===== src/rtl/sci_pkg.sv =====
// SCI shared definitions: command encodings, FSM state encoding, frame length.
// Latency: n/a (package only).
// Backpressure: n/a. Shared by the initiator (sci_master) and the neuron-side responder.
package sci_pkg;

  // Command bit carried first in every request frame
  localparam logic SCI_CMD_WRITE = 1'b1;
  localparam logic SCI_CMD_READ  = 1'b0;

  typedef enum logic [2:0] {
    IDLE     = 3'd0,
    SETUP    = 3'd1,
    SEND     = 3'd2,
    WAIT_ACK = 3'd3,
    RECV     = 3'd4,
    DONE     = 3'd5
  } sci_state_e;

  // Number of bits on the REQ line: cmd + address (+ data for writes)
  function automatic int unsigned sci_frame_len(input logic        wnr,
                                                input int unsigned addr_width,
                                                input int unsigned data_width);
    int unsigned len;
    len = 1 + addr_width;
    if (wnr == SCI_CMD_WRITE) len = len + data_width;
    return len;
  endfunction

endpackage


===== src/rtl/sci_master_shifter.sv =====
// SCI frame shifter: PISO for the outgoing request frame, SIPO for read data, shared bit counter.
// Latency: load/shift take effect on the next clock; sdout and rx_word are combinational views.
// Backpressure: none; the owning FSM decides when to load or shift.
// Ports: load/wnr/addr/wdata capture a frame; shift_out advances the PISO; rx_start/rx_shift
//        clock sdin into the SIPO; sdout = next frame bit; cnt_zero/cnt_one report counter state;
//        rx_word = received word including the bit on sdin this cycle. Requires DATA_WIDTH >= 2.
module sci_master_shifter
  import sci_pkg::*;
#(
  parameter int ADDR_WIDTH = 4,
  parameter int DATA_WIDTH = 8
) (
  input  logic                  clk,
  input  logic                  rst_n,
  input  logic                  load,
  input  logic                  wnr,
  input  logic [ADDR_WIDTH-1:0] addr,
  input  logic [DATA_WIDTH-1:0] wdata,
  input  logic                  shift_out,
  input  logic                  rx_start,
  input  logic                  rx_shift,
  input  logic                  sdin,
  output logic                  sdout,
  output logic                  cnt_zero,
  output logic                  cnt_one,
  output logic [DATA_WIDTH-1:0] rx_word
);

  localparam int FRAME_W = 1 + ADDR_WIDTH + DATA_WIDTH;
  localparam int CNT_W   = $clog2(FRAME_W + 1);

  logic [FRAME_W-1:0]    tx_q;
  logic [DATA_WIDTH-2:0] rx_q;
  logic [CNT_W-1:0]      cnt_q;
  logic [DATA_WIDTH-1:0] tx_data;

  // Reads carry no data field; keep the unused tail zero
  assign tx_data  = (wnr == SCI_CMD_WRITE) ? wdata : '0;

  // Frame is left-aligned so the MSB is always the next bit to drive
  assign sdout    = tx_q[FRAME_W-1];
  assign cnt_zero = (cnt_q == '0);
  assign cnt_one  = (cnt_q == CNT_W'(1));
  assign rx_word  = {rx_q, sdin};

  always_ff @(posedge clk or negedge rst_n) begin
    if (!rst_n) begin
      tx_q  <= '0;
      rx_q  <= '0;
      cnt_q <= '0;
    end else if (load) begin
      tx_q  <= {wnr, addr, tx_data};
      cnt_q <= CNT_W'(sci_frame_len(wnr, ADDR_WIDTH, DATA_WIDTH));
    end else if (shift_out) begin
      tx_q  <= {tx_q[FRAME_W-2:0], 1'b0};
      cnt_q <= cnt_q - CNT_W'(1);
    end else if (rx_start) begin
      // MSB arrives with the ACK; DATA_WIDTH-1 bits remain
      rx_q  <= (DATA_WIDTH-1)'(sdin);
      cnt_q <= CNT_W'(DATA_WIDTH - 1);
    end else if (rx_shift) begin
      rx_q  <= rx_word[DATA_WIDTH-2:0];
      cnt_q <= cnt_q - CNT_W'(1);
    end
  end

endmodule


===== src/rtl/sci_master.sv =====
// SCI initiator: turns host read/write requests into bit-serial SCI frames and returns data/status.
// Latency: accept N -> CSN low N+1, frame bits N+2..N+1+L, WAIT_ACK from N+2+L; ACK at M -> RSP_VALID at M+1.
// Backpressure: REQ_READY high only in IDLE; one transaction in flight, next accept the cycle after DONE.
// Ports: CLK/RSTN clock and async active-low reset; REQ_* host request (valid/ready, wnr, sel, addr,
//        wdata); RSP_* one-cycle completion (valid, rdata, error); SCI_CSN one-hot active-low selects,
//        SCI_REQ serial request, SCI_RESP/SCI_ACK shared responder bus. All outputs are registered.
module sci_master
  import sci_pkg::*;
#(
  parameter int NUM_PERIPHERALS = 4,
  parameter int SEL_WIDTH       = 2,
  parameter int ADDR_WIDTH      = 4,
  parameter int DATA_WIDTH      = 8,
  parameter int TIMEOUT_CYCLES  = 64
) (
  input  logic                       CLK,
  input  logic                       RSTN,
  input  logic                       REQ_VALID,
  output logic                       REQ_READY,
  input  logic                       REQ_WNR,
  input  logic [SEL_WIDTH-1:0]       REQ_SEL,
  input  logic [ADDR_WIDTH-1:0]      REQ_ADDR,
  input  logic [DATA_WIDTH-1:0]      REQ_WDATA,
  output logic                       RSP_VALID,
  output logic [DATA_WIDTH-1:0]      RSP_RDATA,
  output logic                       RSP_ERROR,
  output logic [NUM_PERIPHERALS-1:0] SCI_CSN,
  output logic                       SCI_REQ,
  input  logic                       SCI_RESP,
  input  logic                       SCI_ACK
);

  localparam int TMR_W = $clog2(TIMEOUT_CYCLES);
  localparam logic [NUM_PERIPHERALS-1:0] CSN_IDLE = '1;

  sci_state_e                 state, state_nxt;
  logic [NUM_PERIPHERALS-1:0] csn_q, csn_nxt;
  logic                       req_q, req_nxt;
  logic                       rdy_q, rdy_nxt;
  logic                       rsp_vld_q, rsp_vld_nxt;
  logic                       rsp_err_q, rsp_err_nxt;
  logic [DATA_WIDTH-1:0]      rsp_rdata_q, rsp_rdata_nxt;
  logic                       wnr_q, wnr_nxt;
  logic [TMR_W-1:0]           tmr_q, tmr_nxt;

  logic                       sel_bad;
  logic                       load, shift_out, rx_start, rx_shift;
  logic                       sdout, cnt_zero, cnt_one;
  logic [DATA_WIDTH-1:0]      rx_word;

  // REQ_SEL may be wider than needed, so out-of-range indices are possible
  assign sel_bad = (32'(REQ_SEL) >= 32'(NUM_PERIPHERALS));

  sci_master_shifter #(
    .ADDR_WIDTH (ADDR_WIDTH),
    .DATA_WIDTH (DATA_WIDTH)
  ) u_shifter (
    .clk       (CLK),
    .rst_n     (RSTN),
    .load      (load),
    .wnr       (REQ_WNR),
    .addr      (REQ_ADDR),
    .wdata     (REQ_WDATA),
    .shift_out (shift_out),
    .rx_start  (rx_start),
    .rx_shift  (rx_shift),
    .sdin      (SCI_RESP),
    .sdout     (sdout),
    .cnt_zero  (cnt_zero),
    .cnt_one   (cnt_one),
    .rx_word   (rx_word)
  );

  always_ff @(posedge CLK or negedge RSTN) begin
    if (!RSTN) begin
      state       <= IDLE;
      csn_q       <= CSN_IDLE;
      req_q       <= 1'b0;
      rdy_q       <= 1'b1;
      rsp_vld_q   <= 1'b0;
      rsp_err_q   <= 1'b0;
      rsp_rdata_q <= '0;
      wnr_q       <= 1'b0;
      tmr_q       <= '0;
    end else begin
      state       <= state_nxt;
      csn_q       <= csn_nxt;
      req_q       <= req_nxt;
      rdy_q       <= rdy_nxt;
      rsp_vld_q   <= rsp_vld_nxt;
      rsp_err_q   <= rsp_err_nxt;
      rsp_rdata_q <= rsp_rdata_nxt;
      wnr_q       <= wnr_nxt;
      tmr_q       <= tmr_nxt;
    end
  end

  // Outputs are computed for the state being entered so every pin comes straight from a flop
  always_comb begin
    state_nxt     = state;
    csn_nxt       = csn_q;
    req_nxt       = 1'b0;
    rsp_err_nxt   = rsp_err_q;
    rsp_rdata_nxt = rsp_rdata_q;
    wnr_nxt       = wnr_q;
    tmr_nxt       = tmr_q;
    load          = 1'b0;
    shift_out     = 1'b0;
    rx_start      = 1'b0;
    rx_shift      = 1'b0;

    case (state)
      IDLE: begin
        if (REQ_VALID && rdy_q) begin
          if (sel_bad) begin
            state_nxt     = DONE;
            rsp_err_nxt   = 1'b1;
            rsp_rdata_nxt = '0;
          end else begin
            state_nxt = SETUP;
            load      = 1'b1;
            wnr_nxt   = REQ_WNR;
            csn_nxt   = ~(NUM_PERIPHERALS'(1) << REQ_SEL);
          end
        end
      end

      SETUP: begin
        shift_out = 1'b1;
        req_nxt   = sdout;
        state_nxt = SEND;
      end

      // Counter hits zero while the last frame bit is still on the pin
      SEND: begin
        if (cnt_zero) begin
          state_nxt = WAIT_ACK;
          tmr_nxt   = '0;
        end else begin
          shift_out = 1'b1;
          req_nxt   = sdout;
        end
      end

      // ACK wins over timeout in the final allowed cycle
      WAIT_ACK: begin
        if (SCI_ACK) begin
          if (wnr_q == SCI_CMD_READ) begin
            rx_start  = 1'b1;
            state_nxt = RECV;
          end else begin
            state_nxt     = DONE;
            rsp_err_nxt   = 1'b0;
            rsp_rdata_nxt = '0;
          end
        end else if (tmr_q == TMR_W'(TIMEOUT_CYCLES - 1)) begin
          state_nxt     = DONE;
          rsp_err_nxt   = 1'b1;
          rsp_rdata_nxt = '0;
        end else begin
          tmr_nxt = tmr_q + TMR_W'(1);
        end
      end

      // Responder must hold ACK for the whole data burst
      RECV: begin
        if (!SCI_ACK) begin
          state_nxt     = DONE;
          rsp_err_nxt   = 1'b1;
          rsp_rdata_nxt = '0;
        end else begin
          rx_shift = 1'b1;
          if (cnt_one) begin
            state_nxt     = DONE;
            rsp_err_nxt   = 1'b0;
            rsp_rdata_nxt = rx_word;
          end
        end
      end

      DONE:    state_nxt = IDLE;
      default: state_nxt = IDLE;
    endcase

    // Chip select releases in the same cycle the response is presented
    if (state_nxt == DONE) csn_nxt = CSN_IDLE;
  end

  assign rdy_nxt     = (state_nxt == IDLE);
  assign rsp_vld_nxt = (state_nxt == DONE);

  assign REQ_READY = rdy_q;
  assign RSP_VALID = rsp_vld_q;
  assign RSP_ERROR = rsp_err_q;
  assign RSP_RDATA = rsp_rdata_q;
  assign SCI_CSN   = csn_q;
  assign SCI_REQ   = req_q;

endmodule


===== config.mk =====
export PLATFORM = ihp-sg13g2
export DESIGN_NAME = sci_master
export DESIGN_NICKNAME = d
export VERILOG_FILES = /design/src/rtl/sci_pkg.sv /design/src/rtl/sci_master_shifter.sv /design/src/rtl/sci_master.sv
export SDC_FILE = /design/constraint.sdc
export NUM_CORES = 1
export LEC_CHECK = 0
export BUFFER_PORTS_ARGS = -buffer_cell sg13g2_buf_1
export CORE_AREA = 30 30 122 125
export DETAILED_ROUTE_END_ITERATION = 8
export DIE_AREA = 0 0 152 155
export PLACE_DENSITY = 0.77
export SLEW_MARGIN = 25
export SYNTH_ARGS = -nofsm -noshare
export SYNTH_HDL_FRONTEND = slang
export SYNTH_HIERARCHICAL = 1
export SYNTH_SLANG_ARGS = --single-unit

===== constraint.sdc =====
create_clock -name CLK -period 3.51 [get_ports CLK]
set_input_delay 0.8775 -clock CLK [delete_from_list [all_inputs] [get_ports CLK]]
set_output_delay 0.8775 -clock CLK [all_outputs]
set_load 0.03 [all_outputs]

# Yosys cells after proc, flatten, opt, wreduce, memory -nomap -nowiden
# Index checks and enable logic that the tools add are counted.
totals:
  ff_bits: 50
  out_inout_bits: 16
  word_cells: 95
op_classes:
  n_addsub: 2
  eq_ne: 13
  n_shift: 1
  muxes: 48
  bitwise_logic: 3
  n_reduce_logical: 16
ops:
  columns: ["cell", "count"]
  rows:
  - ["two-way mux 8 bit", 6]
  - ["two-way mux 4 bit", 8]
  - ["two-way mux 13 bit", 2]
  - ["two-way mux 3 bit", 6]
  - ["two-way mux 6 bit", 3]
  - ["case mux 8 bit (2 select lines)", 1]
  - ["two-way mux 1 bit", 15]
  - ["case mux 3 bit (5 select lines)", 1]
  - ["two-way mux 7 bit", 2]
  - ["case mux 6 bit (2 select lines)", 1]
  - ["nonzero test 2 bit", 6]
  - ["inequality test 3 bit, second input constant", 3]
  - ["AND reduction 4 bit", 2]
  - ["adder 6 x 1 -> 6 bit, second input constant", 1]
  - ["== test 3 x 2 -> 1 bit, second input constant", 2]
  - ["== test 3 bit, second input constant", 2]
  - ["== test 6 bit, second input constant", 1]
  - ["logical NOT 3 bit", 2]
  - ["inequality test 2 bit, second input constant", 3]
  - ["case mux 1 bit (2 select lines)", 3]
  - ["== test 4 x 1 -> 1 bit, second input constant", 1]
  - ["logical NOT 4 bit", 1]
  - ["inverter 4 bit", 1]
  - ["AND reduction 2 bit", 2]
  - ["other kinds (7)", 8]

# Longest topological paths before layout
# Gate-level depths: netlist of the first run.
logic_depth:
  depth_word: 7
  ltp_mapped: 10
  depth_no_buf: 8

# Cells and area by module
# Netlist of the first run, hierarchy kept.
by_module_without_submodules:
  columns: ["mod", "n_inst", "cells_per_inst", "area_per_inst_um2", "seq_area_each_um2"]
  rows:
  - ["sci_master", 1, 131, 2318.8, 1273.7]
  - ["sci_master_shifter", 1, 123, 2133.7, 1175.7]

# Worst setup path after synthesis of the first run
# Ideal clock, no wire load.
synth_path:
  path_kind: "input-to-reg"
  from: "input port SCI_ACK"
  to: "register u_shifter.rx_q[0]"
  setup_ns: 0.122
  t_arrival_ns: 1.744
  required_ns: 3.388
  slack_ns: 1.644
  path_stages: 7
  cell_sequence: "buf_1 > nand2b_1 > nor2_1 > buf_8 > nor2_1 > nor3_2 > mux2_1"
synth_between:
  elab_chain_len: 4
  word_cells_on_any_way: 7
synth_lines:
  columns: ["element", "line_no", "text"]
  rows:
  - ["start, declared", "sci_master.sv:30", "input logic SCI_ACK"]
  - ["two-way mux 1 bit (*)", "sci_master.sv:147", "if (SCI_ACK) begin"]
  - ["two-way mux 1 bit (*)", "sci_master.sv:112", "case (state)"]
  - ["net rx_start", "sci_master.sv:47", "logic load, shift_out, rx_start, rx_shift;"]
  - ["nonzero test 2 bit (no line)", null, null]
  - ["AND reduction 3 bit (no line)", null, null]
  - ["end signal, assigned", "sci_master_shifter.sv:59", "rx_q <= (DATA_WIDTH-1)'(sdin);"]
  - ["end signal, assigned", "sci_master_shifter.sv:62", "rx_q <= rx_word[DATA_WIDTH-2:0];"]
  - ["end, declared", "sci_master_shifter.sv:33", "logic [DATA_WIDTH-2:0] rx_q;"]
# Mark *: on every way through the listed nets, which the timed path passes. The rest lies on a longest branch.
# A chain may end at the register's enable or synchronous reset.

# Worst setup path in the final report of the first run
layout_path:
  from: "input port SCI_ACK"
  to: "register rsp_rdata_q[6], in the netlist RSP_RDATA[6]"
layout_between:
  elab_chain_len: 2
  word_cells_on_any_way: 7
layout_lines:
  columns: ["element", "line_no", "text"]
  rows:
  - ["inequality test 3 bit (no line), or another cell as far along", null, null]
  - ["AND reduction 4 bit (no line) / case mux 8 bit (2 select lines) (equally long branches)", null, null]
  - ["end signal, assigned", "sci_master.sv:92", "rsp_rdata_q <= rsp_rdata_nxt;"]
  - ["end, declared", "sci_master.sv:42", "logic [DATA_WIDTH-1:0] rsp_rdata_q, rsp_rdata_nxt;"]
# Parallel ways exist; a longest one is shown, timed or not.

==> out/qor.txt, run 1 <==
Design Area, Final = 4890 sq um
CTS Buffer Depth = 2
# clock sinks = 50
Root Driver = buf_4
Peak Freq = 538 MHz
worst hold-check path type = flop to flop
routed length on Metal2 = 3940 um
Die Height = 155 um
r2r endpoint = u_shifter/tx_q[1]$_DFFE_PN0P_
Die ar. = 23,600 sq um
cell count after synthesis = 254
vias in the first global route = 1,907
Tapcell Cnt = 0
leakage power = 258 nW
flops & latches, synth = 50
CTS H-tree lvls = 3
grt ovf = 0
Area after DPL = 4720 sq um
Routed WL = 7310 um
quantity of I/O buffers inserted on ports = 35
biggest area consumer among synthesized cells = dfrbpq_1
pwr dens = 409 nW/um^2
Die Width = 152 um
Seq/Total Area, Yosys = 55.0%
share of layout cells above drive strength 1 = 5.14%
hold_buf cts = 0
num rows = 25
critical path fanouts, max = 8
DRC errors left = 0
largest net degree at the start of global routing = 9
# IOs = 36
setup bufs post-CTS = 0
Metal3 WL = 3290 um
Via-to-Cell Ratio = 5.95
MaxCap Viol Count = 0
Worst Setup End Kind = flop
DP HPWL = 5700 um
Hold Path Sink = SCI_REQ$_DFF_PN0_
drt initial violations = 109
synthesized area per cell = 17.5 sq um
initial antenna violation count = 0
TritonCTS clock tree = built
final worst path period share = 53.0%
syn nets = 274
Hold Path Cell Cnt = 1
final setup TNS = 0 ps
max-fanout violation count = 0
CTS-repair resized insts = 0
final hold vios = 0
Metal4 wire len = 70 um
R2R setup slack = 1790 ps
most common cell in the netlist = dfrbpq_1
Worst EP required = 3630 ps
synthesis-to-finish area growth = 9.78%
WL per Instance = 23.5 um
RSZ-0062 raised after global routing = no
overall routing resource usage = 4.35%
clock insertion delay at the later pin of the skew report = 240 ps
Placer Congestion = 0.505
antenna diode count = 0
Ys Warns = 4
Yosys cell types = 30
Final min period = 1860 ps
hold path start = u_shifter/tx_q[12]$_DFFE_PN0P_
via count = 1,852
status = finished clean
Worst-path clk slew = 50 ps
R2R cell count = 10
max_slew headroom = 83.8%
Slew Viols, Final = 0
crit path launch type = input port
Pre-antenna DRT Iters = 4
ys flop type = dfrbpq_1
CTS Buf Count = 9
Mapped Area = 4450 sq um
R2R Path Start = u_shifter/cnt_q[0]$_DFFE_PN0P_
Tightest Pin Transition = 406 ps
Setup Crit Path Kind = input port to flop
CP Data Arrival Time = 1980 ps
most common library cells after synthesis = 50 x dfrbpq_1, 23 x mux2_1, 23 x nand2_1
Synth top area share = 55.0%
Worst Hold Slack = 273 ps
Core Region = 8660 sq um
Detail Route Antenna Nets = 0
VDD IR max = 2330 uV
first-pass GRT wire length = 11,700 um
starting density of the core = 51.4%
Setup Skew = 4.71 ps
setup violators final = 0
final net count = 327
Synth area leaders = dfrbpq_1 55%, mux2_1 9.4%, o21ai_1 4.3%
[sequential cells by signal, summed over array words and instances (netlist names)]
| name | count |
|---|---|
| u_shifter/cnt_q | 4 |
| tmr_q | 6 |
| SCI_CSN | 4 |
| RSP_ERROR | 1 |
| state | 3 |
| REQ_READY | 1 |
| SCI_REQ | 1 |
| u_shifter/tx_q | 13 |
| RSP_RDATA | 8 |
| RSP_VALID | 1 |
| wnr_q | 1 |
| u_shifter/rx_q | 7 |
[logic make-up (layout without fill, tap and decap cells)]
kind of cell           count (synthesis)  count (layout)  share of synthesized area, %
AOI/OAI and AO/OA                     44              44                          9.25
buffers and inverters                 29              86                          4.73
DFF                                   50              50                          55.0
muxes                                 23              23                          9.37
and+or+nand+nor                      108             108                          21.6
[routing by layer]
| metal | share of wire, % | vias up | track usage (%) |
|---|---|---|---|
| Metal2 | 54 | 834 | 11.1 |
| Metal3 | 45 | 15 | 6.81 |
| Metal5 | 0 | - | 0 |
| Metal1 | - | 1003 | - |
| Metal4 | 0.96 | 0 | 0 |
[metrics by stage]
step / setup WS [ps] / power (mW) / cells / utilization [%]
after floorplan: 1640 / 1.64 / 254 / -
after global placement: 1470 / 1.76 / 296 / 54.5
after detailed placement: 1420 / 1.78 / 296 / 54.5
after CTS: 1660 / 2.01 / 311 / 56.4
after global routing: 1570 / 2.10 / 311 / 56.4
final: 1650 / 2.00 / 311 / 56.4
[worst max-delay path, stage by stage]
cell     delay [ps]
buf_1           160
a21oi_2         110
o21ai_1         300
nand2_2         130
buf_1           210
mux2_1          180
[worst max path at each step]
| stage | to | start | slack [ps] |
|---|---|---|---|
| 4_1_cts | u_shifter/rx_q[3]$_DFFE_PN0P_ | SCI_ACK | 1660 |
| 5_1_grt | u_shifter/rx_q[3]$_DFFE_PN0P_ | SCI_ACK | 1570 |
| 2_1_floorplan | u_shifter/rx_q[0]$_DFFE_PN0P_ | SCI_ACK | 1640 |
| 3_3_place_gp | u_shifter/rx_q[2]$_DFFE_PN0P_ | SCI_ACK | 1470 |
| 6_report | RSP_RDATA[6]$_DFFE_PN0P_ | SCI_ACK | 1650 |
| 3_5_place_dp | u_shifter/rx_q[3]$_DFFE_PN0P_ | SCI_ACK | 1420 |
[layout make-up]
cell class                 instances  area (sq um)
clock buffer                       9           131
fill                             477          3780
timing repair buffer              53           385
multi-input combinational        175          1790
clock inverter                     6          32.7
sequential                        50          2450
inverter                          18          98.0
[cell usage in the layout, fill, tap and decap left out]
master	n
nor4_1	4
or3_1	1
buf_1	53
a221oi_1	1
and2_2	1
mux2_1	23
nor4_2	1
buf_4	9
a21oi_1	20
nor2b_1	20
nand2_1	23
nand4_1	3
nand3b_1	1
o21ai_1	21
or2_1	2
nor2_1	16
and4_1	1
and2_1	12
nor3_2	1
nor3_1	9
nand2_2	2
nor2b_2	1
inv_1	24
nand2b_1	5
a21oi_2	1
nand3_1	5
a22oi_1	1
dfrbpq_1	50
[power by group]
group	switching (mW)	internal, mW
Sequential	0.0948	1.07
Combinational	0.344	0.265
Clock	0.126	0.0996
Power figures use the tool's default switching activity.
==> run 2, diff against run 1 <==
--- a/config.mk
+++ b/config.mk
@@ -5,11 +5,12 @@
 export SDC_FILE = /design/constraint.sdc
 export NUM_CORES = 1
 export LEC_CHECK = 0
+export ABC_AREA = 1
 export BUFFER_PORTS_ARGS = -buffer_cell sg13g2_buf_1
-export CORE_AREA = 30 30 122 125
+export CORE_AREA = 30 30 123 126
 export DETAILED_ROUTE_END_ITERATION = 8
-export DIE_AREA = 0 0 152 155
-export PLACE_DENSITY = 0.77
+export DIE_AREA = 0 0 153 156
+export PLACE_DENSITY = 0.75
 export SLEW_MARGIN = 25
 export SYNTH_ARGS = -nofsm -noshare
 export SYNTH_HDL_FRONTEND = slang
==> constraint.sdc (replaced) <==
create_clock -name CLK -period 1.7 [get_ports CLK]
set_input_delay 0.425 -clock CLK [delete_from_list [all_inputs] [get_ports CLK]]
set_output_delay 0.425 -clock CLK [all_outputs]
set_load 0.03 [all_outputs]
==> run 2 against run 1 <==
Against the previous run:
- cell count increased by 6.1%
- via count rose by 0.76%
- total power rose by 97%
- largest power group unchanged
- flip-flop and latch count did not move
- wire length shrank 3.9%
- critical endpoint is now RSP_RDATA[4]$_DFFE_PN0P_
==> out/qor.txt, run 2 <==
status = finished clean
CTS Buffer Depth = 2 (unchanged)
Int Power = 2.83 mW (+97%)
Die Height = 156 um (+0.65%)
Reg power frac = 60.8% (+2.6 points)
Ys Warns = 4 (unchanged)
sw frac = 28.2% (-0.031 points)
Worst-path clk slew = 50 ps (about the same)
commonest non-fill, non-tap cell in the layout = nand2_1
first-pass GRT wire length = 11,300 um (-3.9%)
Setup Crit Path Kind = flop to flop
CP Data Arrival Time = 1630 ps (-350 ps)
CTS Buf Count = 9 (unchanged)
Worst Setup End Kind = flop
Via-to-Cell Ratio = 5.65 (-5.0%)
Tapcell Cnt = 0 (unchanged)
Slew Viols, Final = 0 (unchanged)
max FFs per register = 13 (unchanged)
Yosys cell types = 25 (-17%)
RSZ-0062 raised after global routing = no
drt initial violations = 72 (-34%)
# clock sinks = 50 (unchanged)
MaxCap Viol Count = 0 (unchanged)
ys flop type = dfrbpq_1
most frequent cells in the layout = 53 x nand2_1, 52 x buf_1, 50 x dfrbpq_1, 46 x inv_1, 27 x o21ai_1
cell count after synthesis = 266 (+4.7%)
clock network power share = 11.7% (+0.4 points)
antenna diode count = 0 (unchanged)
pwr dens = 833 nW/um^2 (+100%)
Final min period = 1530 ps
initial antenna violation count = 0 (unchanged)
Peak Freq = 654 MHz
routed length on Metal2 = 3880 um (-1.5%)
Worst Hold Slack = 287 ps (+14.4 ps)
Top reg by flops = u_shifter/tx_q
Worst EP required = 1800 ps (-1830 ps)
crit path launch type = flop
CTS H-tree lvls = 3 (unchanged)
flops & latches, synth = 50 (unchanged)
biggest area consumer among synthesized cells = dfrbpq_1
Synth top area share = 57.8% (+2.8 points)
setup violators final = 0 (unchanged)
Die Width = 153 um (+0.66%)
leakage power = 271 nW (+5.2%)
max_slew headroom = 88.4% (+4.6 points)
final setup TNS = 0 ps (unchanged)
Routed WL = 7020 um (-3.9%)
Mapped Area = 4240 sq um (-4.8%)
num rows = 25 (unchanged)
Filler cells = 499 (+4.6%)
Setup Skew = 4.28 ps (-0.434 ps)
VDD IR max = 8470 uV (+260%)
Synth area leaders = dfrbpq_1 58%, nand2_1 9.1%, o21ai_1 5.8%
final net count = 346 (+5.8%)
hold_buf cts = 0 (unchanged)
DRC errors left = 0 (unchanged)
syn nets = 286 (+4.4%)
overall routing resource usage = 4.17% (-0.18 points)
final worst path period share = 90.0%
Detail Route Antenna Nets = 0 (unchanged)
worst hold-check path type = flop to flop
Root Driver = buf_4
largest net degree at the start of global routing = 9 (unchanged)
Net Sw Power = 1.11 mW (+97%)
starting density of the core = 48.4% (-3.0 points)
Pre-antenna DRT Iters = 4 (unchanged)
Core Region = 8750 sq um (+1.0%)
synthesis-to-finish area growth = 11.7%
share of layout cells above drive strength 1 = 7.27% (+2.1 points)
via count = 1,866 (+0.76%)
Seq/Total Area, Yosys = 57.8% (+2.8 points)
CTS-repair resized insts = 0 (unchanged)
Gate power share = 27.6% (-2.9 points)
critical path fanouts, max = 8 (unchanged)
Placer Congestion = 0.493 (-2.5%)
Tightest Pin Transition = 290 ps (-116 ps)
clock insertion delay at the later pin of the skew report = 230 ps (about the same)
DP HPWL = 5670 um (-0.48%)
max-fanout violation count = 0 (unchanged)
WL per Instance = 21.3 um (-9.5%)
TritonCTS clock tree = built
setup bufs post-CTS = 0 (unchanged)
Die ar. = 23,900 sq um (+1.3%)
# IOs = 36 (unchanged)
Metal4 wire len = 80 um (+14%)
quantity of I/O buffers inserted on ports = 35 (unchanged)
most common cell in the netlist = nand2_1
most common library cells after synthesis = 53 x nand2_1, 50 x dfrbpq_1, 40 x inv_1
grt ovf = 0 (unchanged)
vias in the first global route = 1,902 (-0.26%)
synthesized area per cell = 15.9 sq um (-9.1%)
final hold vios = 0 (unchanged)
Metal3 WL = 3060 um (-7.1%)
==> run 2: layer usage <==
metal	global-route usage, %	part of all wire (%)	vias to the layer above
Metal3	6.63	44	24
Metal4	0	1.1	0
Metal2	10.5	55	822
Metal1	-	-	1020
Metal5	0	0	-
==> run 2: path summary, 6_finish.rpt <==
| kind | from | endpoint | slack (ps) | cells past startpoint |
|---|---|---|---|---|
| max | u_shifter/cnt_q[1]$_DFFE_PN0P_ | RSP_RDATA[4]$_DFFE_PN0P_ | 170 | 11 |
| min | u_shifter/tx_q[12]$_DFFE_PN0P_ | SCI_REQ$_DFF_PN0_ | 290 | 1 |
| max reg2reg | u_shifter/cnt_q[1]$_DFFE_PN0P_ | RSP_RDATA[4]$_DFFE_PN0P_ | 170 | 11 |
| min reg2reg | u_shifter/tx_q[12]$_DFFE_PN0P_ | SCI_REQ$_DFF_PN0_ | 290 | 1 |
| max in group asynchronous | RSTN | u_shifter/tx_q[12]$_DFFE_PN0P_ | 810 | 3 |
| min in group asynchronous | RSTN | RSP_ERROR$_DFFE_PN0P_ | 560 | 1 |
==> run 2: cells by family after synthesis <==
kind of cell,after synthesis,share of synthesized area [%]
buf+inv,48,7.62
flops,50,57.8
compound gates,51,11.6
simple gates,115,22.2
mux,2,0.856
==> run 2: stage by stage <==
| stage | total power, mW | worst slack [ps] | instance area (sq um) | util (%) | cells |
|---|---|---|---|---|---|
| after floorplan | 3.20 | 400 | 4240 | - | 266 |
| after global placement | 3.47 | 197 | 4570 | 52.2 | 315 |
| after detailed placement | 3.52 | 159 | 4570 | 52.2 | 315 |
| after CTS | 3.97 | 178 | 4740 | 54.1 | 330 |
| after global routing | 4.17 | 37.4 | 4740 | 54.1 | 330 |
| final | 3.95 | 171 | 4740 | 54.1 | 330 |
==> run 2: power by group through the flow <==
| stage | logic (mW) | clock network, mW | registers (mW) |
|---|---|---|---|
| 6_report | 1.09 | 0.460 | 2.40 |
| 5_1_grt | 1.22 | 0.513 | 2.43 |
| 4_1_cts | 1.10 | 0.473 | 2.40 |
| 3_5_place_dp | 1.09 | 0 | 2.42 |
| 3_3_place_gp | 1.06 | 0 | 2.42 |
| 2_1_floorplan | 0.745 | 0 | 2.45 |
==> run 2: critical path, stage by stage, from the launching register on <==
cell and delay [ps]:
dfrbpq_1 190, nor2_1 110, nand3_1 120, inv_1 50, inv_1 40, nor3_1 160, nor2_1 110, nand2_2 40
nor2b_2 160, nand2_2 130, buf_1 170, o21ai_1 120
==> run 2: area by class of cell <==
cell class,count,area [sq um],area share (%)
sequential,50,2450,51.7
multi-input combinational,168,1470,31.0
timing repair buffer,54,410,8.66
inverter,43,247,5.21
clock inverter,6,32.7,0.690
clock buffer,9,131,2.76
